[src/rtl/dco_nco_if.sv]
// Control/status bundle for the multi-phase NCO: handshaked control codes in,
// phase clocks and tuning status out.
interface dco_nco_if #(
    parameter int NCTRL  = 32'sd4,
    parameter int CTRL_W = 32'sd12,
    parameter int ACC_W  = 32'sd16,
    parameter int NPHASE = 32'sd4
);
    logic                          en;
    logic [NCTRL-1:0][CTRL_W-1:0]  ctrl;
    logic                          ctrl_valid;
    logic                          ctrl_ready;
    logic [NPHASE-1:0]             pclk;
    logic                          wrap;
    logic [ACC_W-1:0]              fcw_act;
    logic                          sat_hi;
    logic                          sat_lo;
    logic                          running;

    modport master (
        output en, ctrl, ctrl_valid,
        input  ctrl_ready, pclk, wrap, fcw_act, sat_hi, sat_lo, running
    );

    modport slave (
        input  en, ctrl, ctrl_valid,
        output ctrl_ready, pclk, wrap, fcw_act, sat_hi, sat_lo, running
    );
endinterface

[src/rtl/dco_nco.sv]
// Multi-phase NCO: clamped weighted control sum retunes the accumulator only at phase wrap.
// Optional period-jitter LFSR dither is enabled by defining DCO_NCO_DITHER_EN.
module dco_nco #(
    parameter int NCTRL          = 32'sd4,
    parameter int CTRL_W         = 32'sd12,
    parameter int KSHIFT [NCTRL] = '{32'sd12, 32'sd8, 32'sd4, 32'sd0},
    parameter int ACC_W          = 32'sd16,
    parameter int F0_FCW         = 32'sd4096,
    parameter int FCW_MIN        = 32'sd256,
    parameter int FCW_MAX        = 32'sd32768,
    parameter int NPHASE         = 32'sd4
) (
    input  logic     clk,
    input  logic     resetn,
    dco_nco_if.slave bus
);
    localparam int SUM_W   = ACC_W + CTRL_W + 32'sd4;
    localparam int PH_STEP = (32'sd1 <<< ACC_W) / NPHASE;
    localparam logic signed [SUM_W-1:0] F0_S   = SUM_W'(F0_FCW);
    localparam logic signed [SUM_W-1:0] FMIN_S = SUM_W'(FCW_MIN);
    localparam logic signed [SUM_W-1:0] FMAX_S = SUM_W'(FCW_MAX);

    // Returns {sat_hi, sat_lo, fcw} for a signed wide sum.
    function automatic logic [ACC_W+1:0] clamp_fcw(input logic signed [SUM_W-1:0] s);
        logic [ACC_W+1:0] r;
        if (s > FMAX_S) begin
            r = {1'b1, 1'b0, FMAX_S[ACC_W-1:0]};
        end else if (s < FMIN_S) begin
            r = {1'b0, 1'b1, FMIN_S[ACC_W-1:0]};
        end else begin
            r = {2'b00, s[ACC_W-1:0]};
        end
        return r;
    endfunction

    localparam logic [ACC_W+1:0] F0_CLAMP = clamp_fcw(F0_S);

    typedef enum logic [1:0] {IDLE = 2'd0, RUN = 2'd1, STOP = 2'd2} state_t;

    state_t                  state_r, state_nxt_s;
    logic [ACC_W-1:0]        acc_r, acc_d_s, acc_next_s, ph_s;
    logic [ACC_W-1:0]        fcw_act_r, pend_fcw_r;
    logic [ACC_W:0]          inc_s, step_s;
    logic                    carry_s, wrap_r, wrap_d_s;
    logic                    pend_r, sat_hi_r, sat_lo_r, accept_s, apply_s;
    logic [NPHASE-1:0]       pclk_r, pclk_d_s, phase_s;
    logic signed [SUM_W-1:0] sum_s;
    logic [ACC_W+1:0]        clamp_s;

`ifdef DCO_NCO_DITHER_EN
    logic [15:0] lfsr_r;
    logic        lfsr_adv_s;
    assign lfsr_adv_s = (state_r != IDLE);
    assign inc_s      = {1'b0, fcw_act_r} + {{(ACC_W-1){1'b0}}, lfsr_r[1:0]};
`else
    assign inc_s      = {1'b0, fcw_act_r};
`endif

    assign step_s     = {1'b0, acc_r} + inc_s;
    assign carry_s    = step_s[ACC_W];
    assign acc_next_s = step_s[ACC_W-1:0];
    assign accept_s   = bus.ctrl_valid && !pend_r;
    assign clamp_s    = clamp_fcw(sum_s);

    // Weighted sum of the sign-extended control codes around the centre word.
    always_comb begin
        sum_s = F0_S;
        for (int i = 0; i < NCTRL; i++) begin
            sum_s = sum_s + ({{(SUM_W-CTRL_W){bus.ctrl[i][CTRL_W-1]}}, bus.ctrl[i]} << KSHIFT[i]);
        end
    end

    // Phase taps: MSB of the next accumulator value offset by k/NPHASE of a turn.
    always_comb begin
        phase_s = '0;
        ph_s    = '0;
        for (int k = 0; k < NPHASE; k++) begin
            ph_s       = acc_next_s + ACC_W'(k * PH_STEP);
            phase_s[k] = ph_s[ACC_W-1];
        end
    end

    // FSM state register.
    always_ff @(posedge clk or negedge resetn) begin
        if (!resetn) begin
            state_r <= IDLE;
        end else begin
            state_r <= state_nxt_s;
        end
    end

    // FSM next state; STOP keeps running until the turn completes unless re-enabled.
    always_comb begin
        state_nxt_s = state_r;
        case (state_r)
            IDLE: begin
                if (bus.en) state_nxt_s = RUN;
                else        state_nxt_s = IDLE;
            end
            RUN: begin
                if (!bus.en) state_nxt_s = STOP;
                else         state_nxt_s = RUN;
            end
            STOP: begin
                if (bus.en)       state_nxt_s = RUN;
                else if (carry_s) state_nxt_s = IDLE;
                else              state_nxt_s = STOP;
            end
            default: state_nxt_s = IDLE;
        endcase
    end

    // FSM outputs: accumulator/phase next values and when a pending code is applied.
    always_comb begin
        acc_d_s  = acc_r;
        wrap_d_s = 1'b0;
        pclk_d_s = '0;
        apply_s  = 1'b0;
        case (state_r)
            IDLE: begin
                acc_d_s = '0;
                apply_s = bus.en && pend_r;
            end
            RUN, STOP: begin
                wrap_d_s = carry_s;
                apply_s  = carry_s && pend_r;
                if (state_nxt_s == IDLE) begin
                    acc_d_s  = '0;
                    pclk_d_s = '0;
                end else begin
                    acc_d_s  = acc_next_s;
                    pclk_d_s = phase_s;
                end
            end
            default: begin
                acc_d_s = '0;
            end
        endcase
    end

    // Accumulator, phase clocks and wrap pulse.
    always_ff @(posedge clk or negedge resetn) begin
        if (!resetn) begin
            acc_r  <= '0;
            pclk_r <= '0;
            wrap_r <= 1'b0;
        end else begin
            acc_r  <= acc_d_s;
            pclk_r <= pclk_d_s;
            wrap_r <= wrap_d_s;
        end
    end

    // Single pending slot; accept and apply are exclusive because both depend on pend_r.
    always_ff @(posedge clk or negedge resetn) begin
        if (!resetn) begin
            pend_r     <= 1'b0;
            pend_fcw_r <= '0;
            fcw_act_r  <= F0_CLAMP[ACC_W-1:0];
            sat_hi_r   <= 1'b0;
            sat_lo_r   <= 1'b0;
        end else if (accept_s) begin
            pend_r     <= 1'b1;
            pend_fcw_r <= clamp_s[ACC_W-1:0];
            sat_hi_r   <= clamp_s[ACC_W+1];
            sat_lo_r   <= clamp_s[ACC_W];
        end else if (apply_s) begin
            pend_r    <= 1'b0;
            fcw_act_r <= pend_fcw_r;
        end else begin
            pend_r <= pend_r;
        end
    end

`ifdef DCO_NCO_DITHER_EN
    // Galois LFSR x^16+x^14+x^13+x^11+1, stepped only while oscillating.
    always_ff @(posedge clk or negedge resetn) begin
        if (!resetn) begin
            lfsr_r <= 16'hACE1;
        end else if (lfsr_adv_s) begin
            lfsr_r <= {1'b0, lfsr_r[15:1]} ^ (lfsr_r[0] ? 16'hB400 : 16'h0000);
        end else begin
            lfsr_r <= lfsr_r;
        end
    end
`endif

    assign bus.ctrl_ready = !pend_r;
    assign bus.pclk       = pclk_r;
    assign bus.wrap       = wrap_r;
    assign bus.fcw_act    = fcw_act_r;
    assign bus.sat_hi     = sat_hi_r;
    assign bus.sat_lo     = sat_lo_r;
    assign bus.running    = (state_r != IDLE);
endmodule

[src/flat_wrapper.sv]
// flat-port wrapper written by rule: the top's interface ports become plain ports
module dco_nco_flat 
#(
    parameter int NCTRL          = 32'sd4,
    parameter int CTRL_W         = 32'sd12,
    parameter int KSHIFT [NCTRL] = '{32'sd12, 32'sd8, 32'sd4, 32'sd0},
    parameter int ACC_W          = 32'sd16,
    parameter int F0_FCW         = 32'sd4096,
    parameter int FCW_MIN        = 32'sd256,
    parameter int FCW_MAX        = 32'sd32768,
    parameter int NPHASE         = 32'sd4
)
  (clk, resetn, bus_en, bus_ctrl, bus_ctrl_valid, bus_ctrl_ready, bus_pclk, bus_wrap, bus_fcw_act, bus_sat_hi, bus_sat_lo, bus_running);
  dco_nco_if #(.NCTRL(NCTRL), .CTRL_W(CTRL_W), .ACC_W(ACC_W), .NPHASE(NPHASE)) bus_i ();
  input  logic clk;
  input  logic resetn;
  input wire logic [$bits(bus_i.en)-1:0] bus_en;
  input wire logic [$bits(bus_i.ctrl)-1:0] bus_ctrl;
  input wire logic [$bits(bus_i.ctrl_valid)-1:0] bus_ctrl_valid;
  output wire logic [$bits(bus_i.ctrl_ready)-1:0] bus_ctrl_ready;
  output wire logic [$bits(bus_i.pclk)-1:0] bus_pclk;
  output wire logic [$bits(bus_i.wrap)-1:0] bus_wrap;
  output wire logic [$bits(bus_i.fcw_act)-1:0] bus_fcw_act;
  output wire logic [$bits(bus_i.sat_hi)-1:0] bus_sat_hi;
  output wire logic [$bits(bus_i.sat_lo)-1:0] bus_sat_lo;
  output wire logic [$bits(bus_i.running)-1:0] bus_running;
  assign bus_i.en = bus_en;
  assign bus_i.ctrl = bus_ctrl;
  assign bus_i.ctrl_valid = bus_ctrl_valid;
  assign bus_ctrl_ready = bus_i.ctrl_ready;
  assign bus_pclk = bus_i.pclk;
  assign bus_wrap = bus_i.wrap;
  assign bus_fcw_act = bus_i.fcw_act;
  assign bus_sat_hi = bus_i.sat_hi;
  assign bus_sat_lo = bus_i.sat_lo;
  assign bus_running = bus_i.running;
  dco_nco #(.NCTRL(NCTRL), .CTRL_W(CTRL_W), .KSHIFT(KSHIFT), .ACC_W(ACC_W), .F0_FCW(F0_FCW), .FCW_MIN(FCW_MIN), .FCW_MAX(FCW_MAX), .NPHASE(NPHASE)) u_core (.clk(clk), .resetn(resetn), .bus(bus_i));
endmodule
[config.mk]
export PLATFORM = ihp-sg13g2
export DESIGN_NAME = dco_nco_flat
export DESIGN_NICKNAME = d
export VERILOG_FILES = /design/src/rtl/dco_nco_if.sv /design/src/rtl/dco_nco.sv /design/src/flat_wrapper.sv
export SDC_FILE = /design/constraint.sdc
export NUM_CORES = 1
export LEC_CHECK = 0
export ABC_AREA = 1
export BUFFER_PORTS_ARGS = -buffer_cell sg13g2_buf_1
export CORE_MARGIN = 20
export CORE_UTILIZATION = 50
export CTS_CLUSTER_SIZE = 6
export DETAILED_ROUTE_END_ITERATION = 16
export PLACE_DENSITY = 0.76
export SLEW_MARGIN = 20
export SYNTH_ARGS = -nofsm -noshare
export SYNTH_HDL_FRONTEND = slang
export SYNTH_SLANG_ARGS = --single-unit
[constraint.sdc]
create_clock -name clk -period 4.6 [get_ports clk]
set_clock_uncertainty 0.2 [all_clocks]
set_input_delay 0.23 -clock clk [delete_from_list [all_inputs] [get_ports clk]]
set_output_delay 0.23 -clock clk [all_outputs]
set_load 0.05 [all_outputs]
Yosys cells after proc, flatten, opt, wreduce, memory -nomap -nowiden
Index checks and enable logic that the tools add are counted.
{ "word_totals": {"regBits": 58, "in_bits": 52, "out_inout_bits": 25, "elab_cells": 47} }
{ "classes": {"add_sub_neg": 8, "n_lt_le_gt_ge": 2, "n_eq_ne": 2, "n_mux": 15, "bitwise": 1, "n_reduce_logical": 10} }
{ "op_table": {"columns": ["operator", "n"], "rows": [
  ["32-bit adder", 3],
  ["16-bit adder (second input constant)", 2],
  ["32-bit by 17-bit greater-than comparator with 1-bit output (second input constant)", 1],
  ["32-bit by 10-bit < comparator with 1-bit output (second input constant)", 1],
  ["16-bit two-way mux", 2],
  ["14-bit by 24-bit adder with 25-bit output (first input constant)", 1],
  ["18-bit two-way mux", 1],
  ["16-bit by 16-bit adder with 17-bit output", 1],
  ["17-bit two-way mux", 1],
  ["16-bit by 15-bit adder with 16-bit output (second input constant)", 1],
  ["4-bit two-way mux", 2],
  ["2-bit two-way mux", 3],
  ["2-bit one-hot mux with 3 select lines", 1],
  ["2-bit zero test", 2],
  ["1-bit two-way mux", 4],
  ["2-bit nonzero test", 2],
  ["1-bit logical AND", 3],
  ["2-bit by 1-bit equality test with 1-bit output (second input constant)", 1],
  ["2-bit equality test (second input constant)", 1],
  ["1-bit one-hot mux with 2 select lines", 1],
  ["2-bit AND reduction", 1],
  ["2-bit OR reduction", 1],
  ["1-bit zero test", 1],
  ["1-bit inverter", 1]
]} }

Depth between registers and ports, before layout
Gate-level depths: netlist of run 1.
{ "depth": {"word_depth": 7, "depth_mapped": 33, "mapped_depth_nobuf": 33} }

Least setup slack after synthesis of run 1
Ideal clock, no wire load.
{ "synth_timing": {"path_kind": "flip-flop to flip-flop", "startpoint": "reg u_core.fcw_act_r[0], in the netlist u_core.bus.fcw_act[0]", "endpoint": "reg u_core.fcw_act_r[5], in the netlist u_core.bus.fcw_act[5]", "setup_time_ps": 121, "arrival_ps": 2381, "required_ps": 4279, "setup_slack_ps": 1898, "path_stages_with_launch": 34, "synth_period_minus_slack_ps": 2702, "path_cell_list": "dfrbpq_1 > nand2_1 > nor2_1 > a21oi_1 > nor2b_2 > a21oi_2 > nand2_1 > nand2_2 > a21oi_2 > nand2_1 > nand2_2 > inv_1 > a21oi_2 > a21oi_1 > inv_1 > nand2_1 > nand2_1 > nand2_2 > nand2_2 > nand2_1 > nand3_1 > nand2_1 > inv_1 > nand2_1 > nand2_1 > nand3_1 > nand2b_2 > nand3_1 > nand2_1 > buf_4 > nand2_2 > buf_4 > nand2_1 > nand2_1"} }
{ "synth_between": {"elab_chain_cells": 4} }
{ "synth_lines": {"columns": ["element", "line", "source"], "rows": [
  ["from (decl)", "dco_nco.sv:42", "logic [ACC_W-1:0] fcw_act_r, pend_fcw_r;"],
  ["from (signal assigned)", "dco_nco.sv:159", "fcw_act_r <= F0_CLAMP[ACC_W-1:0];"],
  ["from (signal assigned)", "dco_nco.sv:169", "fcw_act_r <= pend_fcw_r;"],
  ["16-bit by 16-bit adder with 17-bit output", "dco_nco.sv:59", "assign step_s = {1'b0, acc_r} + inc_s;"],
  ["1-bit logical AND", "dco_nco.sv:126", "apply_s = carry_s && pend_r;"],
  ["1-bit one-hot mux with 2 select lines", "dco_nco.sv:119", "case (state_r)"],
  ["2-bit AND reduction (no source line)", null, null]
]} }
No other way between the ends.
A chain may end at the register's enable or synchronous reset.

Worst setup path after layout of run 1
{ "layout_timing": {"startpoint": "in bus_ctrl[40]", "endpoint": "reg u_core.pend_fcw_r[10]"} }
{ "layout_between": {"elab_chain_cells": 4, "elab_cells_between_ends": 5} }
{ "layout_lines": {"columns": ["element", "line", "source"], "rows": [
  ["from (decl)", "flat_wrapper.sv:18", "input wire logic [$bits(bus_i.ctrl)-1:0] bus_ctrl;"],
  ["32-bit adder (*)", "dco_nco.sv:69", "sum_s = sum_s + ({{(SUM_W-CTRL_W){bus.ctrl[i][CTRL_W-1]}}, bus.ctrl[i]} << KSHIFT[i]);"],
  ["32-bit by 10-bit < comparator with 1-bit output", "dco_nco.sv:28", "end else if (s < FMIN_S) begin"],
  ["17-bit two-way mux", "dco_nco.sv:28", null],
  ["18-bit two-way mux (*)", "dco_nco.sv:26", "if (s > FMAX_S) begin"],
  ["to (signal assigned)", "dco_nco.sv:164", "pend_fcw_r <= clamp_s[ACC_W-1:0];"],
  ["to (decl)", "dco_nco.sv:42", null]
]} }
Every way passes the cells marked *; elsewhere a longest branch is shown, timed or not.

==> results of run 1 <==
-- registers in the layout (all words and copies together) (netlist names) --
register / cells
u_core.bus.sat_lo: 1
u_core.acc_r: 15
u_core.bus.wrap: 1
u_core.pend_r: 1
u_core.bus.pclk: 4
u_core.state_r: 2
u_core.bus.sat_hi: 1
u_core.bus.fcw_act: 16
u_core.pend_fcw_r: 16
-- layer usage --
layer,vias to the layer above,GRT usage
Metal5,-,0
Metal4,0,0.000967
Metal3,48,0.105
Metal2,1750,0.169
Metal1,2335,-
-- final cells by class --
type / count / area (µm²) / area share
sequential: 57 / 2790 / 0.298
clock buffer: 17 / 392 / 0.0419
inverter: 71 / 396 / 0.0423
clock inverter: 7 / 38.1 / 0.00407
timing repair buffer: 109 / 864 / 0.0923
multi-input combinational: 516 / 4880 / 0.521
-- Yosys cell counts --
library cell and count:
nand2_1 169, nor3_1 10, or2_1 4, nor2_2 2, nor4_1 2, nor3_2 1, xor2_1 37, or2_2 1
inv_1 68, nand2b_2 1, dlygate4sd2_1 1, nor2b_2 2, buf_4 3, nand4_1 2, nor2_1 59, inv_2 2
a21oi_1 24, xnor2_1 51, nand2_2 17, buf_1 4, buf_2 5, a22oi_1 1, nand3_1 53, a21o_1 6
o21ai_1 19, a221oi_1 1, dfrbpq_1 57, a21oi_2 5, buf_8 2, and3_1 3, and2_1 7, inv_4 1
nor2b_1 22, nand2b_1 17
-- path summary, 6_finish.rpt --
check	startpoint	endpoint	slack (ns)	cells after the start
max in group asynchronous	resetn	u_core.state_r[0]	3.42	4
worst min-delay path	resetn	u_core.acc_r[8]	0.04	1
min in group clk	bus_ctrl[24]	u_core.pend_fcw_r[5]	0.05	5
worst max-delay path	bus_ctrl[40]	u_core.pend_fcw_r[10]	1.45	31
worst max register to register	u_core.bus.fcw_act[1]	u_core.bus.fcw_act[1]	1.47	33
worst min register to register	u_core.bus.sat_hi	u_core.bus.sat_hi	0.09	2
-- timing repair --
item	CTS	global route
gates resized for setup	0	0
hold endpoints to repair	8	0
hold buffers	8	0
-- worst max-delay path, delay by kind of cell --
| kind | cells | cell delay, ns |
|---|---|---|
| AOI/OAI and AO/OA | 2 | 0.32 |
| buffers and inverters | 4 | 0.67 |
| and+or+nand+nor | 25 | 1.93 |
-- stage by stage --
stage	setup WS, ns	cell area [µm²]	std cells	hold WS, ns
2_1_floorplan	1.90	8240	659	0.0713
3_3_place_gp	1.60	8800	745	0.0845
3_5_place_dp	1.44	8800	745	0.0863
4_1_cts	1.47	9360	777	0.0367
5_1_grt	1.14	9360	777	0.0408
6_report	1.45	9360	777	0.0363
-- kinds of logic after synthesis --
kind of cell           share of synthesized area
XOR/XNOR                                   0.155
flip-flops                                 0.339
AND/OR/NAND/NOR                            0.368
buffers and inverters                     0.0698
AO/OA/AOI/OAI                             0.0684
-- where the power goes --
group	switching (mW)	internal (mW)	total, mW
Sequential	0.0755	0.945	1.02
Clock	0.148	0.266	0.414
Combinational	0.536	0.304	0.840
Total	0.759	1.52	2.27
==> results_dict.tcl, run 1 <==
set metrics [dict create \
    status "complete, but fails checks" \
    violations "max-fanout violations" \
    io_buffers 76 \
    die_w_um 168 \
    wl_per_cell_um 17.7 \
    dp_hpwl_mm 11.4 \
    max_stage_delay_ns 0.35 \
    cp.required_ns 4.61 \
    yosys_warnings 1 \
    rsz0062_at_grt "no" \
    insertion_delay_ns 0.33 \
    area_growth_pct 13.5 \
    synth.avg_cell_area_um2 12.5 \
    rows 33 \
    seq_area_frac_synth 0.339 \
    cpMaxStageDelayCell "dlygate4sd3_1" \
    clock_path_buffers 2 \
    hold_viol 0 \
    p_leak_nw 454 \
    root_buffer "buf_4" \
    grt_usage 0.0668 \
    wl_metal2_mm 7.66 \
    ios 77 \
    final_util 0.585 \
    maxSlewViolCount 0 \
    drtPass1Iterations 4 \
    h-tree-depth 4 \
    cts_buffers 17 \
    viasPerCell 5.32 \
    fillCellCount 926 \
    cp-end-kind "flop" \
    tapCellCount 0 \
    gp_congestion 0.535 \
    final_net_count 824 \
    tightestPinTransition_ns 0.357 \
    insertedDiodeCount 0 \
    num_vias 4133 \
    clkTransAtPathRegs_ns 0.03 \
    vdd.ir_drop.worst_mv 4.45 \
    synth_cells 659 \
    clock-sinks 57 \
    yosys.area.top_type_share 0.339 \
    coreArea_mm2 0.0160 \
    start_util 0.516 \
    min_period_ns 3.15 \
    crit_fanout 8 \
    setup_viol 0 \
    drc 0 \
    antenna_found_initial 0 \
    power_mw 2.27 \
    ys_types 34 \
    grt_pass1_wl_mm 22.5 \
    drtIter0Drc 121 \
    max_freq_mhz 318 \
    top_layer "Metal4" \
    synth_area_leaders "dfrbpq_1 (34%), nand2_1 (15%), xnor2_1 (9.0%)" \
    drive_above_1_share 0.0631 \
    ant_nets 0 \
    crit_type "in2reg" \
    ys_seq_elements 57 \
    period_share 0.684 \
    wl_mm 13.8 \
    relSlewSlack 0.858 \
    die-area_mm2 0.0284 \
    syn_nets 711 \
    cp_data_arrival_time_ns 3.16 \
    crit_path_frequent_cell "nand2_1" \
    dieHeight_um 168 \
    power_density_mw_per_mm2 243 \
    postCtsSetupRepairBufs 0 \
    wl_metal3_mm 5.87 \
    layout_common_cells "nand2_1 (169), buf_1 (101), inv_1 (75)" \
    final.setup.tns_ns 0 \
    hold_class "in2async" \
    cts_tree "built" \
    drv_fanout 1 \
    final_common_cell "nand2_1" \
    grt_max_degree 17 \
    maxCapViolCount 0 \
    syn-cell-area_mm2 0.00824 \
    yosysTopAreaCell "dfrbpq_1" \
    critPathLaunchType "primary input" \
    grt_pass1_vias 4134 \
    route.metal4.wl_um 245 \
    grt-ovfl-total 0 \
]
Power figures use the tool's default switching activity.
==> run 2, diff against run 1 <==
==> constraint.sdc (replaced) <==
create_clock -name clk -period 3.1 [get_ports clk]
set_clock_uncertainty 0.2 [all_clocks]
set_input_delay 0.155 -clock clk [delete_from_list [all_inputs] [get_ports clk]]
set_output_delay 0.155 -clock clk [all_outputs]
set_load 0.05 [all_outputs]
==> run 2 against run 1 <==
The run still ends with max-fanout violations unresolved. Global-route usage is 0.15 points higher. Worst hold slack better by 0.045 ns. First-iteration DRC count up 38%. Routed wire length is 4.0% higher. Worst setup slack worse by 1.3 ns. Flip-flop and latch count stayed put. Critical path type unchanged.
==> results_dict.tcl, run 2 (synthesized netlist as in run 1, its figures left out) <==
set metrics [dict create \
    power_density_mw_per_mm2 356 \
    root_buffer "buf_4" \
    maxCapViolCount 0 \
    max_stage_delay_ns 0.36 \
    dieHeight_um 168 \
    period_share 0.935 \
    wl_per_cell_um 18.0 \
    ios 77 \
    power_mw 3.41 \
    layout_common_cells "nand2_1 (161), buf_1 (112), inv_1 (74)" \
    cts_tree "built" \
    violations "max-fanout violations" \
    wl_mm 14.3 \
    cp_data_arrival_time_ns 2.91 \
    crit_type "in2reg" \
    vdd.ir_drop.worst_mv 5.95 \
    final_common_cell "nand2_1" \
    min_period_ns 2.90 \
    fillCellCount 907 \
    ant_nets 0 \
    coreArea_mm2 0.0160 \
    maxSlewViolCount 0 \
    hold_depth 6 \
    grt_max_degree 17 \
    grt_pass1_wl_mm 23.2 \
    viasPerCell 5.25 \
    r2r_cells 30 \
    insertion_delay_ns 0.33 \
    p_leak_nw 448 \
    insertedDiodeCount 0 \
    drv_fanout 1 \
    grt-ovfl-total 0 \
    reg2reg_to "u_core.pend_r" \
    num_vias 4168 \
    io_buffers 76 \
    relSlewSlack 0.906 \
    crit_fanout 4 \
    grt_pass1_vias 4130 \
    crit_path_frequent_cell "nand2_2" \
    setup_viol 0 \
    drc 0 \
    drive_above_1_share 0.0806 \
    clock_path_buffers 2 \
    status "complete, but fails checks" \
    gp_congestion 0.533 \
    critPathLaunchType "primary input" \
    die-area_mm2 0.0284 \
    clock-sinks 57 \
    tapCellCount 0 \
    cp-end-kind "flop" \
    cp_top_family "simple AND/OR/NAND/NOR gates" \
    max_freq_mhz 345 \
    tightestPinTransition_ns 0.237 \
    die_w_um 168 \
    final_net_count 841 \
    cpMaxStageDelayCell "dlygate4sd3_1" \
    r2r-start "u_core.bus.fcw_act[1]" \
    drtIter0Drc 167 \
    hold_start "bus_ctrl[11]" \
    grt_usage 0.0683 \
    dp_hpwl_mm 11.9 \
    hold_class "in2reg" \
    cts_buffers 17 \
    area_growth_pct 16.1 \
    antenna_found_initial 0 \
    drtPass1Iterations 4 \
    cp.required_ns 3.11 \
    h-tree-depth 4 \
    min_to "u_core.pend_fcw_r[15]" \
    rows 33 \
    start_util 0.516 \
    r2r_slack_ns 0.21 \
    hold_ws_ns 0.0818 \
    hold_viol 0 \
    worst-path-buf-inv 4 \
    clkTransAtPathRegs_ns 0.03 \
]
run 2: routing by layer:
metal / vias to the layer above / track usage / routed length, µm
Metal1: 2363 / - / -
Metal2: 1740 / 0.179 / 8190
Metal3: 65 / 0.103 / 5830
Metal4: 0 / 0.000161 / 303
Metal5: - / 0 / 0
run 2: how the worst max path moves through the flow:
| stage | from | to | slack, ns | cells after the start |
|---|---|---|---|---|
| CTS | u_core.bus.fcw_act[1] | u_core.pend_r | 0.006 | 30 |
| global placement | bus_ctrl[15] | u_core.pend_fcw_r[10] | 0.31 | 26 |
| detailed placement | bus_ctrl[15] | u_core.pend_fcw_r[9] | 0.09 | 26 |
| floorplan | u_core.bus.fcw_act[0] | u_core.bus.fcw_act[5] | 0.40 | 33 |
| finish | bus_ctrl[40] | u_core.pend_fcw_r[0] | 0.20 | 29 |
| global route | u_core.bus.fcw_act[1] | u_core.pend_r | -0.03 | 30 |
run 2: cell type report:
cell class / count / area [µm²] / share of cell area
clock buffer: 17 / 392 / 0.0409
clock inverter: 7 / 38.1 / 0.00398
timing repair buffer: 126 / 1030 / 0.108
sequential: 57 / 2790 / 0.292
inverter: 71 / 397 / 0.0415
multi-input combinational: 516 / 4920 / 0.514
run 2: worst min-delay path: cells and delay by family:
family,cells,cell delay (ns)
and+or+nand+nor,3,0.19
AOI/OAI and AO/OA,2,0.13
buffers and inverters,1,0.07
run 2: repair_timing:
action,in CTS,in global routing
endpoints found under the hold margin,13,0
setup endpoints to repair,0,41
setup buffers,0,11
gates resized for setup,0,16
hold buffers,11,0
run 2: metrics by stage:
step | area, µm² | worst slack, ns | std cells | util | setup TNS, ns
after floorplan | 8240 | 0.398 | 659 | - | 0
after global placement | 8820 | 0.305 | 748 | 0.552 | 0
after detailed placement | 8820 | 0.0936 | 748 | 0.552 | 0
after CTS | 9430 | 0.00621 | 783 | 0.590 | 0
after global routing | 9570 | -0.0294 | 794 | 0.599 | -0.0882
final | 9570 | 0.201 | 794 | 0.599 | 0
run 2: power breakdown:
part	switching (mW)	internal [mW]	total, mW
clock network	0.207	0.394	0.601
registers	0.119	1.40	1.52
logic	0.813	0.473	1.29
==> run 3, diff against run 2 <==
--- a/config.mk
+++ b/config.mk
@@ -12,6 +12,7 @@
 export CTS_CLUSTER_SIZE = 6
 export DETAILED_ROUTE_END_ITERATION = 16
 export PLACE_DENSITY = 0.76
+export REMOVE_ABC_BUFFERS = 1
 export SLEW_MARGIN = 20
 export SYNTH_ARGS = -nofsm -noshare
 export SYNTH_HDL_FRONTEND = slang
==> run 3 against run 2 <==
The run still ends with max-fanout violations unresolved. Register-to-register slack better by 0.06 ns. Count of clock-buffer cells in the layout unchanged. Critical path depth up 3. Global-route usage down 0.098 points. Via count up 0.29%. Sequential power about the same. Final cell count down 0.25%. Largest power group unchanged. Combinational power about the same.
==> results_dict.tcl, run 3 (synthesized netlist as in run 1, its figures left out) <==
set metrics [dict create \
    tapCellCount 0 \
    clock-sinks 57 \
    hold_depth 6 \
    wl_mm 14.0 \
    use_metal3 0.0981 \
    num_vias 4180 \
    hold_ws_ns 0.0572 \
    crit_path_frequent_cell "nand2_2" \
    io_buffers 76 \
    relSlewSlack 0.832 \
    die-area_mm2 0.0284 \
    area_growth_pct 16.1 \
    period_share 0.914 \
    cpMaxStageDelayCell "dfrbpq_2" \
    design_area_mm2 0.00957 \
    tightestPinTransition_ns 0.421 \
    grt_pass1_wl_mm 22.9 \
    placed_cell_area_mm2 0.00882 \
    clock_path_buffers 2 \
    coreArea_mm2 0.0160 \
    vdd.ir_drop.worst_mv 5.89 \
    setup_slack_ns 0.265 \
    cp-end-kind "flop" \
    ant_nets 0 \
    die_w_um 168 \
    maxSlewViolCount 0 \
    placed_cells 748 \
    cp.required_ns 3.11 \
    grt_max_degree 17 \
    drive_above_1_share 0.0821 \
    viasPerCell 5.28 \
    drv_fanout 1 \
    r2r_cells 32 \
    gp_congestion 0.530 \
    grt_usage 0.0674 \
    crit_type "reg2reg" \
    clkTransAtPathRegs_ns 0.03 \
    max_freq_mhz 353 \
    p_leak_nw 448 \
    insertion_delay_ns 0.33 \
    grt_pass1_vias 4163 \
    max_stage_delay_ns 0.20 \
    ios 77 \
    status "complete, but fails checks" \
    grt-ovfl-total 0 \
    cts_tree "built" \
    final_common_cell "nand2_1" \
    hold_class "in2reg" \
    cts_buffers 17 \
    busiest_layer "Metal2" \
    metal2_usage 0.181 \
    start_util 0.516 \
    cp_data_arrival_time_ns 2.85 \
    antenna_found_initial 0 \
    insertedDiodeCount 0 \
    rows 33 \
    critPathLaunchType "flop" \
    dieHeight_um 168 \
    h-tree-depth 4 \
    root_buffer "buf_4" \
    min_period_ns 2.83 \
    dp_hpwl_mm 11.6 \
    setup_viol 0 \
    drc 0 \
    stdcell_count 792 \
    crit_fanout 7 \
    drtPass1Iterations 4 \
    use_metal4 0.000967 \
    pre_cts_slack_ns 0.139 \
    maxCapViolCount 0 \
    violations "max-fanout violations" \
    wl_per_cell_um 17.7 \
    final.setup.tns_ns 0 \
    hold_viol 0 \
    power_density_mw_per_mm2 358 \
    layout_common_cells "nand2_1 (163), buf_1 (107), inv_1 (75)" \
    drtIter0Drc 157 \
    final_net_count 839 \
]
==> run 3: changes by cell type in the layout (fill, tap and decap cells not counted), sizes merged <==
cell         change
buf              -1
dlygate4sd3      -1
==> run 3: metrics by stage <==
stage | total power, mW | util
3_3_place_gp | 2.71 | 0.552
4_1_cts | 3.40 | 0.589
3_5_place_dp | 2.78 | 0.552
2_1_floorplan | 2.46 | -
5_1_grt | 3.63 | 0.599
6_report | 3.43 | 0.599
==> run 3: path summary, 6_finish.rpt <==
| check | startpoint | endpoint | slack, ns |
|---|---|---|---|
| min in group asynchronous | resetn | u_core.bus.sat_hi | 0.27 |
| worst max-delay path | u_core.bus.fcw_act[1] | u_core.bus.fcw_act[12] | 0.27 |
| max in group asynchronous | resetn | u_core.bus.wrap | 1.68 |
| worst min-delay path | bus_ctrl[25] | u_core.pend_fcw_r[6] | 0.06 |
| worst min register to register | u_core.pend_fcw_r[9] | u_core.bus.fcw_act[9] | 0.09 |
| worst max register to register | u_core.bus.fcw_act[1] | u_core.bus.fcw_act[12] | 0.27 |
==> run 3: final cells by class <==
type	count	area (µm²)
Fill cell	904	6410
Clock buffer	17	392
Inverter	71	396
Sequential cell	57	2790
Timing Repair Buffer	124	1050
Clock inverter	7	38.1
Multi-Input combinational cell	516	4910
==> run 3: power by group <==
group          internal [mW]  switching, mW
Clock                  0.395          0.212
Combinational          0.486          0.810
Sequential              1.40          0.120
==> run 3: critical path, delay by kind of cell, from the launching register on <==
kind | cells | cell delay [ns]
compound gates | 5 | 0.37
simple gates | 22 | 1.54
flops | 1 | 0.20
xor+xnor | 1 | 0.13
buf+inv | 4 | 0.28
==> run 3: metal layers <==
layer,up-vias,wire length [µm]
Metal5,-,2
Metal4,2,315
Metal3,51,5630
Metal2,1764,8040
Metal1,2363,-
==> run 3: what timing repair did <==
action,4_1_cts,5_1_grt
setup buffers,0,12
resized for setup,0,20
setup endpoints to repair,0,45
hold buffers,10,0
endpoints found under the hold margin,17,0
